$ cat src/rtl/lsu_apb_bridge.sv
`default_nettype none
// ============================================================================
// Module   : lsu_apb_bridge
// Purpose  : RV32I data-bus to APB bridge with stall, byte lanes, load
//            extension, access timeout and error completion.
// Option   : MISALIGN_TRAP_EN - misaligned requests error out instead of
//            being aligned down.
// Revision : 1.0 - initial release
// ============================================================================
module lsu_apb_bridge #(
  parameter int ADDR_W  = 32,
  parameter int TIMEOUT = 16
) (
  input  logic              clk,
  input  logic              rst,
  input  logic              req_load,
  input  logic              req_store,
  input  logic [2:0]        func3,
  input  logic [ADDR_W-1:0] addr,
  input  logic [31:0]       wdata,
  output logic [31:0]       rdata_out,
  output logic              stall,
  output logic              done,
  output logic              err,
  output logic              psel,
  output logic              penable,
  output logic              pwrite,
  output logic [ADDR_W-1:0] paddr,
  output logic [31:0]       pwdata,
  output logic [3:0]        pstrb,
  input  logic [31:0]       prdata,
  input  logic              pready,
  input  logic              pslverr
);

  localparam int CNT_W = (TIMEOUT > 1) ? $clog2(TIMEOUT) : 1;
  localparam logic [CNT_W-1:0] c_to_last = (TIMEOUT > 0) ? CNT_W'(TIMEOUT - 1) : '0;
  localparam bit c_to_en = (TIMEOUT > 0);

  typedef enum logic [1:0] {
    S_IDLE   = 2'd0,
    S_SETUP  = 2'd1,
    S_ACCESS = 2'd2
  } state_t;

  state_t            r_state;
  logic [CNT_W-1:0]  r_wait;
  logic              r_store;
  logic [2:0]        r_func3;
  logic [1:0]        r_lane;
  logic              r_psel;
  logic              r_penable;
  logic              r_pwrite;
  logic [3:0]        r_pstrb;
  logic [ADDR_W-1:0] r_paddr;
  logic [31:0]       r_pwdata;

  logic        w_req;
  logic        w_bad_code;
  logic        w_misalign;
  logic        w_invalid;
  logic        w_start;
  logic [1:0]  w_lane;
  logic [3:0]  w_strb;
  logic [31:0] w_wlanes;
  logic        w_acc;
  logic        w_to;
  logic        w_idle_err;
  logic        w_done_acc;
  logic [7:0]  w_byte;
  logic [15:0] w_half;
  logic [31:0] w_load;

  // Request decode in IDLE: legality, lane and strobe selection.
  always_comb begin
    w_req      = req_load | req_store;
    w_bad_code = (req_load & req_store) || (func3 == 3'b011) || (func3[2:1] == 2'b11) ||
                 (req_store && func3[2]);
    w_misalign = ((func3[1:0] == 2'b01) && addr[0]) ||
                 ((func3[1:0] == 2'b10) && (addr[1:0] != 2'b00));
`ifdef MISALIGN_TRAP_EN
    w_invalid  = w_bad_code | w_misalign;
    w_lane     = addr[1:0];
`else
    w_invalid  = w_bad_code;
    w_lane     = w_misalign ? {addr[1] & ~func3[1], 1'b0} : addr[1:0];
`endif
    w_start    = (r_state == S_IDLE) && w_req && !w_invalid;

    w_strb = 4'b0000;
    if (req_store) begin
      case (func3[1:0])
        2'b00:   w_strb = 4'b0001 << w_lane;
        2'b01:   w_strb = w_lane[1] ? 4'b1100 : 4'b0011;
        default: w_strb = 4'b1111;
      endcase
    end

    case (func3[1:0])
      2'b00:   w_wlanes = {4{wdata[7:0]}};
      2'b01:   w_wlanes = {2{wdata[15:0]}};
      default: w_wlanes = wdata;
    endcase
  end

  // Load lane extraction and extension from the captured width code.
  always_comb begin
    case (r_lane)
      2'd0:    w_byte = prdata[7:0];
      2'd1:    w_byte = prdata[15:8];
      2'd2:    w_byte = prdata[23:16];
      default: w_byte = prdata[31:24];
    endcase
    w_half = r_lane[1] ? prdata[31:16] : prdata[15:0];
    case (r_func3)
      3'b000:  w_load = {{24{w_byte[7]}}, w_byte};
      3'b001:  w_load = {{16{w_half[15]}}, w_half};
      3'b100:  w_load = {24'd0, w_byte};
      3'b101:  w_load = {16'd0, w_half};
      default: w_load = prdata;
    endcase
  end

  always_comb begin
    w_acc      = (r_state == S_ACCESS);
    w_to       = c_to_en && w_acc && !pready && (r_wait == c_to_last);
    w_idle_err = (r_state == S_IDLE) && w_req && w_invalid;
    w_done_acc = w_acc && (pready || w_to);
  end

  assign done      = !rst && (w_idle_err || w_done_acc);
  assign err       = !rst && (w_idle_err || (w_acc && (pready ? pslverr : w_to)));
  assign rdata_out = (!rst && w_acc && pready && !pslverr && !r_store) ? w_load : 32'd0;
  assign stall     = w_req & ~done;

  assign psel    = r_psel;
  assign penable = r_penable;
  assign pwrite  = r_pwrite;
  assign pstrb   = r_pstrb;
  assign paddr   = r_paddr;
  assign pwdata  = r_pwdata;

  always_ff @(posedge clk) begin
    if (rst) begin
      r_state   <= S_IDLE;
      r_wait    <= '0;
      r_store   <= 1'b0;
      r_func3   <= 3'b000;
      r_lane    <= 2'b00;
      r_psel    <= 1'b0;
      r_penable <= 1'b0;
      r_pwrite  <= 1'b0;
      r_pstrb   <= 4'b0000;
      r_paddr   <= '0;
      r_pwdata  <= 32'd0;
    end else begin
      case (r_state)
        S_IDLE: begin
          if (w_start) begin
            r_state  <= S_SETUP;
            r_store  <= req_store;
            r_func3  <= func3;
            r_lane   <= w_lane;
            r_psel   <= 1'b1;
            r_pwrite <= req_store;
            r_pstrb  <= w_strb;
            r_paddr  <= {addr[ADDR_W-1:2], 2'b00};
            r_pwdata <= w_wlanes;
          end
        end
        S_SETUP: begin
          r_state   <= S_ACCESS;
          r_penable <= 1'b1;
          r_wait    <= '0;
        end
        S_ACCESS: begin
          if (w_done_acc) begin
            r_state   <= S_IDLE;
            r_psel    <= 1'b0;
            r_penable <= 1'b0;
            r_pwrite  <= 1'b0;
            r_pstrb   <= 4'b0000;
          end else begin
            r_wait <= r_wait + 1'b1;
          end
        end
        default: r_state <= S_IDLE;
      endcase
    end
  end

endmodule
`default_nettype wire

$ cat config.mk
export PLATFORM = asap7
export DESIGN_NAME = lsu_apb_bridge
export DESIGN_NICKNAME = d
export VERILOG_FILES = /design/src/rtl/lsu_apb_bridge.sv
export SDC_FILE = /design/constraint.sdc
export NUM_CORES = 1
export LEC_CHECK = 0
export ABC_AREA = 1
export ABC_CLOCK_PERIOD_IN_PS = 158
export BUFFER_PORTS_ARGS = -buffer_cell BUFx2_ASAP7_75t_R
export CAP_MARGIN = 20
export CORE_MARGIN = 2
export CORE_UTILIZATION = 47
export CORNER = BC
export CTS_BUF_LIST = BUFx16f_ASAP7_75t_R
export CTS_CLUSTER_SIZE = 20
export DETAILED_ROUTE_END_ITERATION = 6
export PLACE_DENSITY = 0.79
export SKIP_CTS_REPAIR_TIMING = 1
export SLEW_MARGIN = 10
export SYNTH_ARGS = -nofsm -noshare
export SYNTH_HDL_FRONTEND = slang
export SYNTH_SLANG_ARGS = --single-unit
$ cat constraint.sdc
# times in ps, capacitances in fF
create_clock -name clk -period 158 [get_ports clk]
set_clock_uncertainty 5 [all_clocks]
set_input_delay 7.9 -clock clk [delete_from_list [all_inputs] [get_ports clk]]
set_output_delay 7.9 -clock clk [all_outputs]
set_load 1 [all_outputs]
==> flow_metrics.tcl, run 1 <==
set metrics [dict create \
    gp_routability_congestion 0.572 \
    worst-endpoint-required_ps 145 \
    tightest_slew_ps 108 \
    vdd_drop_max_uv 11900 \
    wirelength_mm 2.42 \
    outcome "complete, but fails checks" \
    p_sw_mw 0.844 \
    synthesis.area_um2 74.5 \
    design.core.area_um2 156 \
    drcViolationCount 0 \
    netlist.top_cell.by_area "DFFHQNx1" \
    most_frequent_standard_cell_in_the_layout_excluding_fill_and_tap_cells "BUFx2" \
    clock.fmax_mhz 4670 \
    routed-via-count 7326 \
    clock-root-buffer "BUFx16f" \
    die_extent_in_x_um 16.6 \
    synth-warning-count 1 \
    pins_over_their_slew_limit 0 \
    synth_cell_types 30 \
    utilization_pct 73.3 \
    worst-endpoint-arrival_ps 201 \
    drt-wirelength-per-cell_um 2.18 \
    antennaDiodeCount 0 \
    hold_path.class "input pin to register" \
    grt_remaining_overflow 0 \
    cts_made_buffers 9 \
    startpoint_type "register" \
    flow.area_growth_from_synthesis_pct 53.2 \
    seq_power_share_pct 31.6 \
    syn_inst 646 \
    wire_length_of_the_first_global_routing_pass_mm 3.08 \
    rsz0062_at_grt "yes" \
    final_min_period_over_clock_period_pct 135 \
    failed_checks "setup timing" \
    antenna_left 0 \
    initial_utilization_pct 47.9 \
    drt_iter0_markers 130 \
    post-place-cells 968 \
    powerDensity_nw_per_um2 25200 \
    layout.cells.most_common_list "BUFx2 (262), OA21x2 (119), INVx1 (97), BUFx3 (87), DFFHQNx1 (79)" \
    synth_seq_cells 81 \
    clock_latency_ps 38 \
    hold_violations 0 \
    setup_viol 115 \
    crit_path_max_fanout 10 \
    grt_max_degree 57 \
    sequential_share_of_the_synthesized_area_pct 31.7 \
    slew_headroom_pct 66.4 \
    cts_tree "built" \
    total_clock_sinks 81 \
    overall_track_demand_over_capacity_in_global_routing_pct 8.62 \
    die_area_um2 275 \
    total_leakage_power_nw 79.7 \
    cts.htree.levels 3 \
    final-instance-count-excl-fill 1109 \
    place.port_buffers 208 \
    layout_min_cycle_time_ps 214 \
    power.switching_fraction_pct 29.3 \
    cell_internal_pwr_mw 2.03 \
    final_layout_size_suffix_gt1_share_pct 59.5 \
    nFillCells 670 \
    path_class "register to output port" \
    worst_setup_hold_path_clk_slew_ps 11 \
    rows 46 \
    first_global_vias 5961 \
    final.setup.worst_slack_ps -56.0 \
    logic_pwr_share_pct 33.1 \
    worstSetupEndpointType "output port" \
    finalNetCount 1117 \
    syn_avg_cell_area_um2 0.115 \
    maxCapViolCount 0 \
    yosys-top-cells-area "DFFHQNx1 (32%), OA21x2 (16%), AOI21x1 (11%), NAND2x1 (7.0%), INVx1 (5.8%)" \
    io_pins 211 \
    floorplan.die.height_um 16.6 \
    cts_buffer_depth 2 \
    detailedPlacementHpwl_mm 1.65 \
    clkPwrFrac_pct 35.3 \
    drt_pre_antenna_iters 4 \
    yosysTopAreaCellShare_pct 31.7 \
    detail_route.vias_per_cell 6.61 \
]
==> per-layer routing <==
| metal | routed length (µm) | vias up | GRT usage, % |
|---|---|---|---|
| M7 | 0 | - | 0 |
| M6 | 0 | 0 | 0 |
| M5 | 114 | 0 | 3.88 |
| M4 | 354 | 148 | 5.99 |
| M3 | 1180 | 580 | 15.9 |
| M2 | 769 | 3787 | 16.7 |
| M1 | - | 2811 | - |
==> kinds of logic after synthesis <==
kind of cell	Yosys count	share of synthesized area [%]
xor gates and xnor gates	2	0.431
AOI/OAI and AO/OA	270	38.9
buffers and inverters	146	10.7
DFF	81	31.7
and+or+nand+nor	146	18.2
other	1	0.0587
==> metrics by stage <==
step | area, µm² | hold WS, ps | power, mW | TNS [ps] | setup WS, ps
floorplan | 75.5 | 6.70 | 1.46 | -687 | -16.5
global placement | 95.6 | 19.9 | 1.69 | -837 | -15.0
detailed placement | 95.6 | 20.1 | 1.69 | -1001 | -17.6
CTS | 99.5 | -22.3 | 2.68 | -2373 | -58.8
global route | 114 | 1.47 | 2.93 | -3704 | -65.1
finish | 114 | 2.28 | 2.88 | -3090 | -56.0
==> synth_stat cells (all sizes together) <==
cell type  instances
AO22               5
NOR2              34
TIELO              1
AOI211             1
OAI21             36
AND3               7
AOI22              2
AO21              34
XNOR2              1
OA21             119
NOR3               2
INV              105
OR2                1
DFFHQN            81
NAND3              1
XOR2               1
BUF               41
AOI21             73
NAND2             62
AND2              39
==> sequential cells by signal, summed over array words and instances (netlist names) <==
signal,count
pwdata,32
paddr,30
pstrb,4
r_wait,4
r_func3,3
r_lane,2
r_state,2
penable,1
psel,1
pwrite,1
r_store,1
==> layout make-up <==
class	count	area, µm²	share of cell area, %
clock inverters	5	0.394	0.345
flip-flops and latches	81	23.6	20.7
repair inverters	1	0.117	0.102
inverters	105	4.78	4.19
clock buffers	11	3.53	3.09
multi-input cells	418	43.9	38.5
repair buffers	394	34.9	30.6
tie cells	2	0.0875	0.0767
well taps	92	2.68	2.35
==> power groups by stage <==
stage | clock (mW) | combinational, mW | sequential (mW)
after floorplan | 0 | 0.539 | 0.923
after global placement | 0 | 0.760 | 0.925
after detailed placement | 0 | 0.765 | 0.926
after CTS | 1.01 | 0.768 | 0.908
after global routing | 1.03 | 0.986 | 0.911
final | 1.02 | 0.952 | 0.909
==> final timing paths <==
path / from / end / slack (ps) / depth (start not counted)
worst min-delay path: addr[27] / paddr[27] / 2 / 4
worst max-delay path: r_lane[1] / rdata_out[26] / -56 / 7
worst max register to register: r_state[1] / pwdata[29] / -27 / 8
worst min register to register: pwdata[8] / pwdata[8] / 32 / 1
==> worst max-delay path: stages (launching register included) <==
cell	delay (ps)
DFFHQNx1	45
BUFx3	21
AND3x4	22
NOR3x2	13
AOI21x1	17
BUFx6f	20
AOI21x1	8
BUFx3	14
Note: power is estimated with default switching activity, not from simulation.
==> run 2, diff against run 1 <==
--- a/config.mk
+++ b/config.mk
@@ -7,14 +7,14 @@
 export LEC_CHECK = 0
 export ABC_AREA = 1
 export ABC_CLOCK_PERIOD_IN_PS = 158
-export BUFFER_PORTS_ARGS = -buffer_cell BUFx2_ASAP7_75t_R
 export CAP_MARGIN = 20
 export CORE_MARGIN = 2
-export CORE_UTILIZATION = 47
+export CORE_UTILIZATION = 58
 export CORNER = BC
 export CTS_BUF_LIST = BUFx16f_ASAP7_75t_R
 export CTS_CLUSTER_SIZE = 20
 export DETAILED_ROUTE_END_ITERATION = 6
+export DONT_BUFFER_PORTS = 1
 export PLACE_DENSITY = 0.79
 export SKIP_CTS_REPAIR_TIMING = 1
 export SLEW_MARGIN = 10
==> run 2 against run 1 <==
The run ends with hold timing, setup timing unresolved; count of clock-buffer cells in the layout up 1; worst hold slack worse by 22 ps; sequential cell count unchanged; fmax is 3.1% higher; core utilization up 8.9 points; via count decreased by 6.0%; critical path depth unchanged; register-to-register slack is essentially flat; setup slack improved by 6.4 ps; total power fell by 2.4%; clock power about the same; die area decreased by 15%.
==> flow_metrics.tcl, run 2 (synthesized netlist as in run 1, its figures left out) <==
set metrics [dict create \
    outcome "complete, but fails checks" \
    failed_checks "hold timing, setup timing" \
    critPathMostFrequentCell "AOI21x1" \
    layout.cells.most_common_list "BUFx2 (159), OA21x2 (119), INVx1 (98), DFFHQNx1 (79), AOI21x1 (73)" \
    hold_ws_ps -19.7 \
    routed-wl-m3_mm 1.22 \
    cp_cell_sequence "BUFx3 -> NAND2x2 -> AOI21x1 -> NOR3x2 -> AOI21x1 -> BUFx6f -> AOI21x1" \
    cpPeakStageDelay_ps 45 \
    path_class "register to output port" \
    overall_track_demand_over_capacity_in_global_routing_pct 9.46 \
    placement.cell_area_um2 78.5 \
    cts_made_buffers 9 \
    die_extent_in_x_um 15.3 \
    initial_utilization_pct 59.9 \
    floorplan.die.height_um 15.3 \
    final-instance-count-excl-fill 946 \
    pre_cts_slack_ps -30.1 \
    final_min_period_over_clock_period_pct 131 \
    clock_latency_ps 39 \
    routed-via-count 6889 \
    final_cell_area_um2 102 \
    post-place-cells 733 \
    fin_setup_tns_ps -2761 \
    vdd_drop_max_uv 17300 \
    r2r.worst_path.cells 9 \
    wirelength_mm 2.53 \
    total_leakage_power_nw 70.5 \
    most_frequent_standard_cell_in_the_layout_excluding_fill_and_tap_cells "BUFx2" \
    wl_m2_um 662 \
    final.setup.worst_slack_ps -49.6 \
    clock.fmax_mhz 4820 \
    multi_input_area_um2 44.0 \
    place.port_buffers 0 \
    startpoint_type "register" \
    worstSetupEndpointType "output port" \
    antenna_left 0 \
    grt_remaining_overflow 0 \
    critical_path.top_delay_family "flip-flops" \
    antennaDiodeCount 0 \
    cts_buffer_depth 2 \
    worst-endpoint-required_ps 145 \
    grt_max_degree 44 \
    worst-endpoint-arrival_ps 195 \
    total_clock_sinks 81 \
    worst_setup_hold_path_clk_slew_ps 13 \
    nFillCells 479 \
    drcViolationCount 0 \
    holdPathStages 2 \
    worst_path_max_delay_cell "DFFHQNx1" \
    clock-root-buffer "BUFx16f" \
    crit_path_max_fanout 11 \
    setup_viol 109 \
    total_power_mw 2.81 \
    cts_tree "built" \
    drt-wirelength-per-cell_um 2.67 \
    rows 41 \
    maxCapViolCount 0 \
    worst-path-buf-inv 2 \
    largest_register_ff_count 32 \
    dr_wl_m4_um 460 \
    slew_headroom_pct 69.5 \
    drt_iter0_markers 95 \
    rsz0062_at_grt "yes" \
    hold_violations 13 \
    io_pins 211 \
    drt_pre_antenna_iters 4 \
    worstSetupPathDepth 7 \
    die_area_um2 235 \
    layout_min_cycle_time_ps 208 \
    detailedPlacementHpwl_mm 1.56 \
    final_layout_size_suffix_gt1_share_pct 52.2 \
    wire_length_of_the_first_global_routing_pass_mm 2.80 \
    pins_over_their_slew_limit 0 \
    hold_path.class "input pin to register" \
    flow.area_growth_from_synthesis_pct 37.3 \
    tightest_slew_ps 97.7 \
    first_global_vias 5293 \
    gp_routability_congestion 0.585 \
    design.core.area_um2 124 \
    seqCellArea_um2 23.6 \
    detail_route.vias_per_cell 7.28 \
    finalNetCount 964 \
    cts.htree.levels 3 \
    powerDensity_nw_per_um2 27500 \
]
-- run 2: layer usage --
metal / part of all wire [%] / global-route usage [%]
M6: 0 / 0
M4: 18 / 8.28
M3: 48 / 17.7
M7: 0 / 0
M2: 26 / 16.8
M5: 7.1 / 4.15
-- run 2: path summary, 6_finish.rpt --
check,slack (ps),to,from
worst max-delay path,-50,rdata_out[29],r_lane[1]
worst min-delay path,-20,pwdata[2],wdata[2]
worst min register to register,31,pwdata[12],pwdata[12]
worst max register to register,-27,pwdata[19],r_state[1]
-- run 2: per-stage QoR --
stage | util (%) | hold WS, ps
2_1_floorplan | - | 6.70
3_3_place_gp | 63.1 | 2.64
3_5_place_dp | 63.1 | 2.60
4_1_cts | 66.4 | -38.1
5_1_grt | 82.2 | -20.8
6_report | 82.2 | -19.7
-- run 2: where the power goes --
part	switching [mW]	internal, mW
combinational	0.417	0.439
clock	0.349	0.692
sequential	0.0359	0.875
total	0.802	2.01
-- run 2: area by class of cell --
cell class	instances	area share (%)
multi-input cells	418	43.0
flip-flops and latches	81	23.1
repair buffers	241	22.6
inverters	105	4.72
clock buffers	12	3.76
well taps	82	2.34
clock inverters	4	0.200
repair inverters	1	0.114
tie cells	2	0.0856
==> run 3, diff against run 2 <==
--- a/config.mk
+++ b/config.mk
@@ -9,13 +9,13 @@
 export ABC_CLOCK_PERIOD_IN_PS = 158
 export CAP_MARGIN = 20
 export CORE_MARGIN = 2
-export CORE_UTILIZATION = 58
+export CORE_UTILIZATION = 45
 export CORNER = BC
 export CTS_BUF_LIST = BUFx16f_ASAP7_75t_R
+export CTS_CLUSTER_DIAMETER = 8
 export CTS_CLUSTER_SIZE = 20
 export DETAILED_ROUTE_END_ITERATION = 6
 export DONT_BUFFER_PORTS = 1
-export PLACE_DENSITY = 0.79
 export SKIP_CTS_REPAIR_TIMING = 1
 export SLEW_MARGIN = 10
 export SYNTH_ARGS = -nofsm -noshare
==> run 3 against run 2 <==
The flow still finishes with violations (hold timing, setup timing); sequential cell count did not move; critical path depth unchanged; combinational power decreased by 3.6%; global-route usage down 1.3 points; setup slack better by 5.0 ps; total power fell by 4.2%; core utilization fell by 20 points; via count down 4.5%; non-clock buffer count increased by 10; die area grew 21%; first-iteration DRC count up 12%; largest power group unchanged.
==> flow_metrics.tcl, run 3 (synthesized netlist as in run 1, its figures left out) <==
set metrics [dict create \
    finalNetCount 975 \
    wire_length_of_the_first_global_routing_pass_mm 2.90 \
    clock.fmax_mhz 4940 \
    antennaDiodeCount 0 \
    total_power_mw 2.69 \
    maxCapViolCount 0 \
    drt_iter0_markers 106 \
    cts_made_buffers 9 \
    pre_cts_slack_ps -11.7 \
    design.core.area_um2 162 \
    flow.area_growth_from_synthesis_pct 35.9 \
    hold_path.class "input pin to register" \
    worst-endpoint-arrival_ps 190 \
    hold_violations 10 \
    layout_min_cycle_time_ps 203 \
    startpoint_type "register" \
    clock_latency_ps 38 \
    die_area_um2 284 \
    worst_setup_hold_path_clk_slew_ps 10 \
    routed-via-count 6580 \
    initial_utilization_pct 45.9 \
    overall_track_demand_over_capacity_in_global_routing_pct 8.15 \
    r2r.worst_path.cells 7 \
    rsz0062_at_grt "yes" \
    final.setup.worst_slack_ps -44.6 \
    gr-usage-m3_pct 14.3 \
    failed_checks "hold timing, setup timing" \
    rows 47 \
    slew_headroom_pct 67.8 \
    powerDensity_nw_per_um2 26600 \
    vdd_drop_max_uv 11800 \
    detail_route.vias_per_cell 6.79 \
    drt-wirelength-per-cell_um 2.37 \
    path_class "register to output port" \
    worst_setup_path_startpoint "r_lane[1]" \
    grt_remaining_overflow 0 \
    floorplan.die.height_um 16.9 \
    place.port_buffers 0 \
    cts_buffer_depth 2 \
    use_m2_pct 15.0 \
    rr_endpoint "pwdata[26]" \
    io_pins 211 \
    worst_path_max_delay_cell "DFFHQNx1" \
    worstSetupEndpointType "output port" \
    utilization_pct 62.3 \
    final_min_period_over_clock_period_pct 128 \
    critical_path.reg2reg.startpoint "r_state[1]" \
    worst-path-buf-inv 2 \
    grt_max_degree 46 \
    hold_ws_ps -16.3 \
    cts_tree "built" \
    antenna_left 0 \
    ff2ff_setup_slack_ps -21 \
    total_clock_sinks 81 \
    cpPeakStageDelay_ps 47 \
    setup_viol 108 \
    outcome "complete, but fails checks" \
    worst-endpoint-required_ps 145 \
    tightest_slew_ps 103 \
    largest_register_ff_count 32 \
    drcViolationCount 0 \
    first_global_vias 5150 \
    clock-root-buffer "BUFx16f" \
    final_layout_size_suffix_gt1_share_pct 52.0 \
    crit_path_max_fanout 8 \
    groute.layer.m4.usage_pct 6.66 \
    busiest_layer "M2" \
    die_extent_in_x_um 16.9 \
    critical_path.top_delay_family "flip-flops" \
    critPathMostFrequentCell "AOI21x1" \
    cts.htree.levels 3 \
    layout.cells.most_common_list "BUFx2 (163), OA21x2 (119), INVx1 (97), DFFHQNx1 (80), AOI21x1 (73)" \
    drt_pre_antenna_iters 4 \
    cp_cell_sequence "INVx1 -> NAND2x1 -> AOI21x1 -> NOR3x2 -> AOI21x1 -> BUFx6f -> AOI21x1" \
    pins_over_their_slew_limit 0 \
    worstSetupEndpoint "rdata_out[17]" \
    detailedPlacementHpwl_mm 1.61 \
    total_leakage_power_nw 68.7 \
    worstSetupPathDepth 7 \
    gp_routability_congestion 0.594 \
    most_frequent_standard_cell_in_the_layout_excluding_fill_and_tap_cells "BUFx2" \
    wirelength_mm 2.30 \
]
[run 3: area by class of cell]
cell class              instances  area [µm²]
repair buffers                251        22.4
well taps                      94        2.74
inverters                     105        4.77
clock inverters                 6       0.496
fillers                       836        61.2
repair inverters                1      0.0875
clock buffers                  10        3.21
tie cells                       2      0.0875
multi-input cells             419        43.7
flip-flops and latches         81        23.6
[run 3: worst min-delay path by stage]
stage / cells after the start / start / slack, ps / endpoint
floorplan: 2 / req_store / 7 / pwrite
global placement: 1 / rst / 3 / pwdata[23]
detailed placement: 1 / rst / 3 / r_wait[1]
CTS: 1 / rst / -40 / pwdata[23]
global route: 2 / wdata[2] / -18 / pwdata[2]
finish: 2 / wdata[1] / -16 / pwdata[1]
[run 3: worst register-to-register path, stage delays in order (launching register included)]
cell,delay [ps]
DFFHQNx1,37
AND2x2,21
NAND2x2,11
NOR2x2,24
INVx4,23
BUFx3,19
BUFx12f,13
OA21x2,16
[run 3: per-stage QoR]
| step | std cells | instance area, µm² | TNS, ps | hold slack (ps) |
|---|---|---|---|---|
| after floorplan | 647 | 75.5 | -687 | 6.70 |
| after global placement | 745 | 78.6 | -614 | 2.64 |
| after detailed placement | 745 | 78.6 | -641 | 2.78 |
| after CTS | 761 | 82.3 | -1908 | -39.5 |
| after global routing | 969 | 101 | -3107 | -18.5 |
| final | 969 | 101 | -2465 | -16.3 |
[run 3: report_power, final]
group	switching (mW)	internal (mW)
logic	0.400	0.423
registers	0.0317	0.875
clock network	0.365	0.595
total	0.797	1.89
[run 3: routing by layer]
metal  wire, µm  part of all wire, %
M6            0                    0
M5          162                  7.1
M7            3                 0.13
M3         1050                   46
M2          712                   31
M4          364                   16
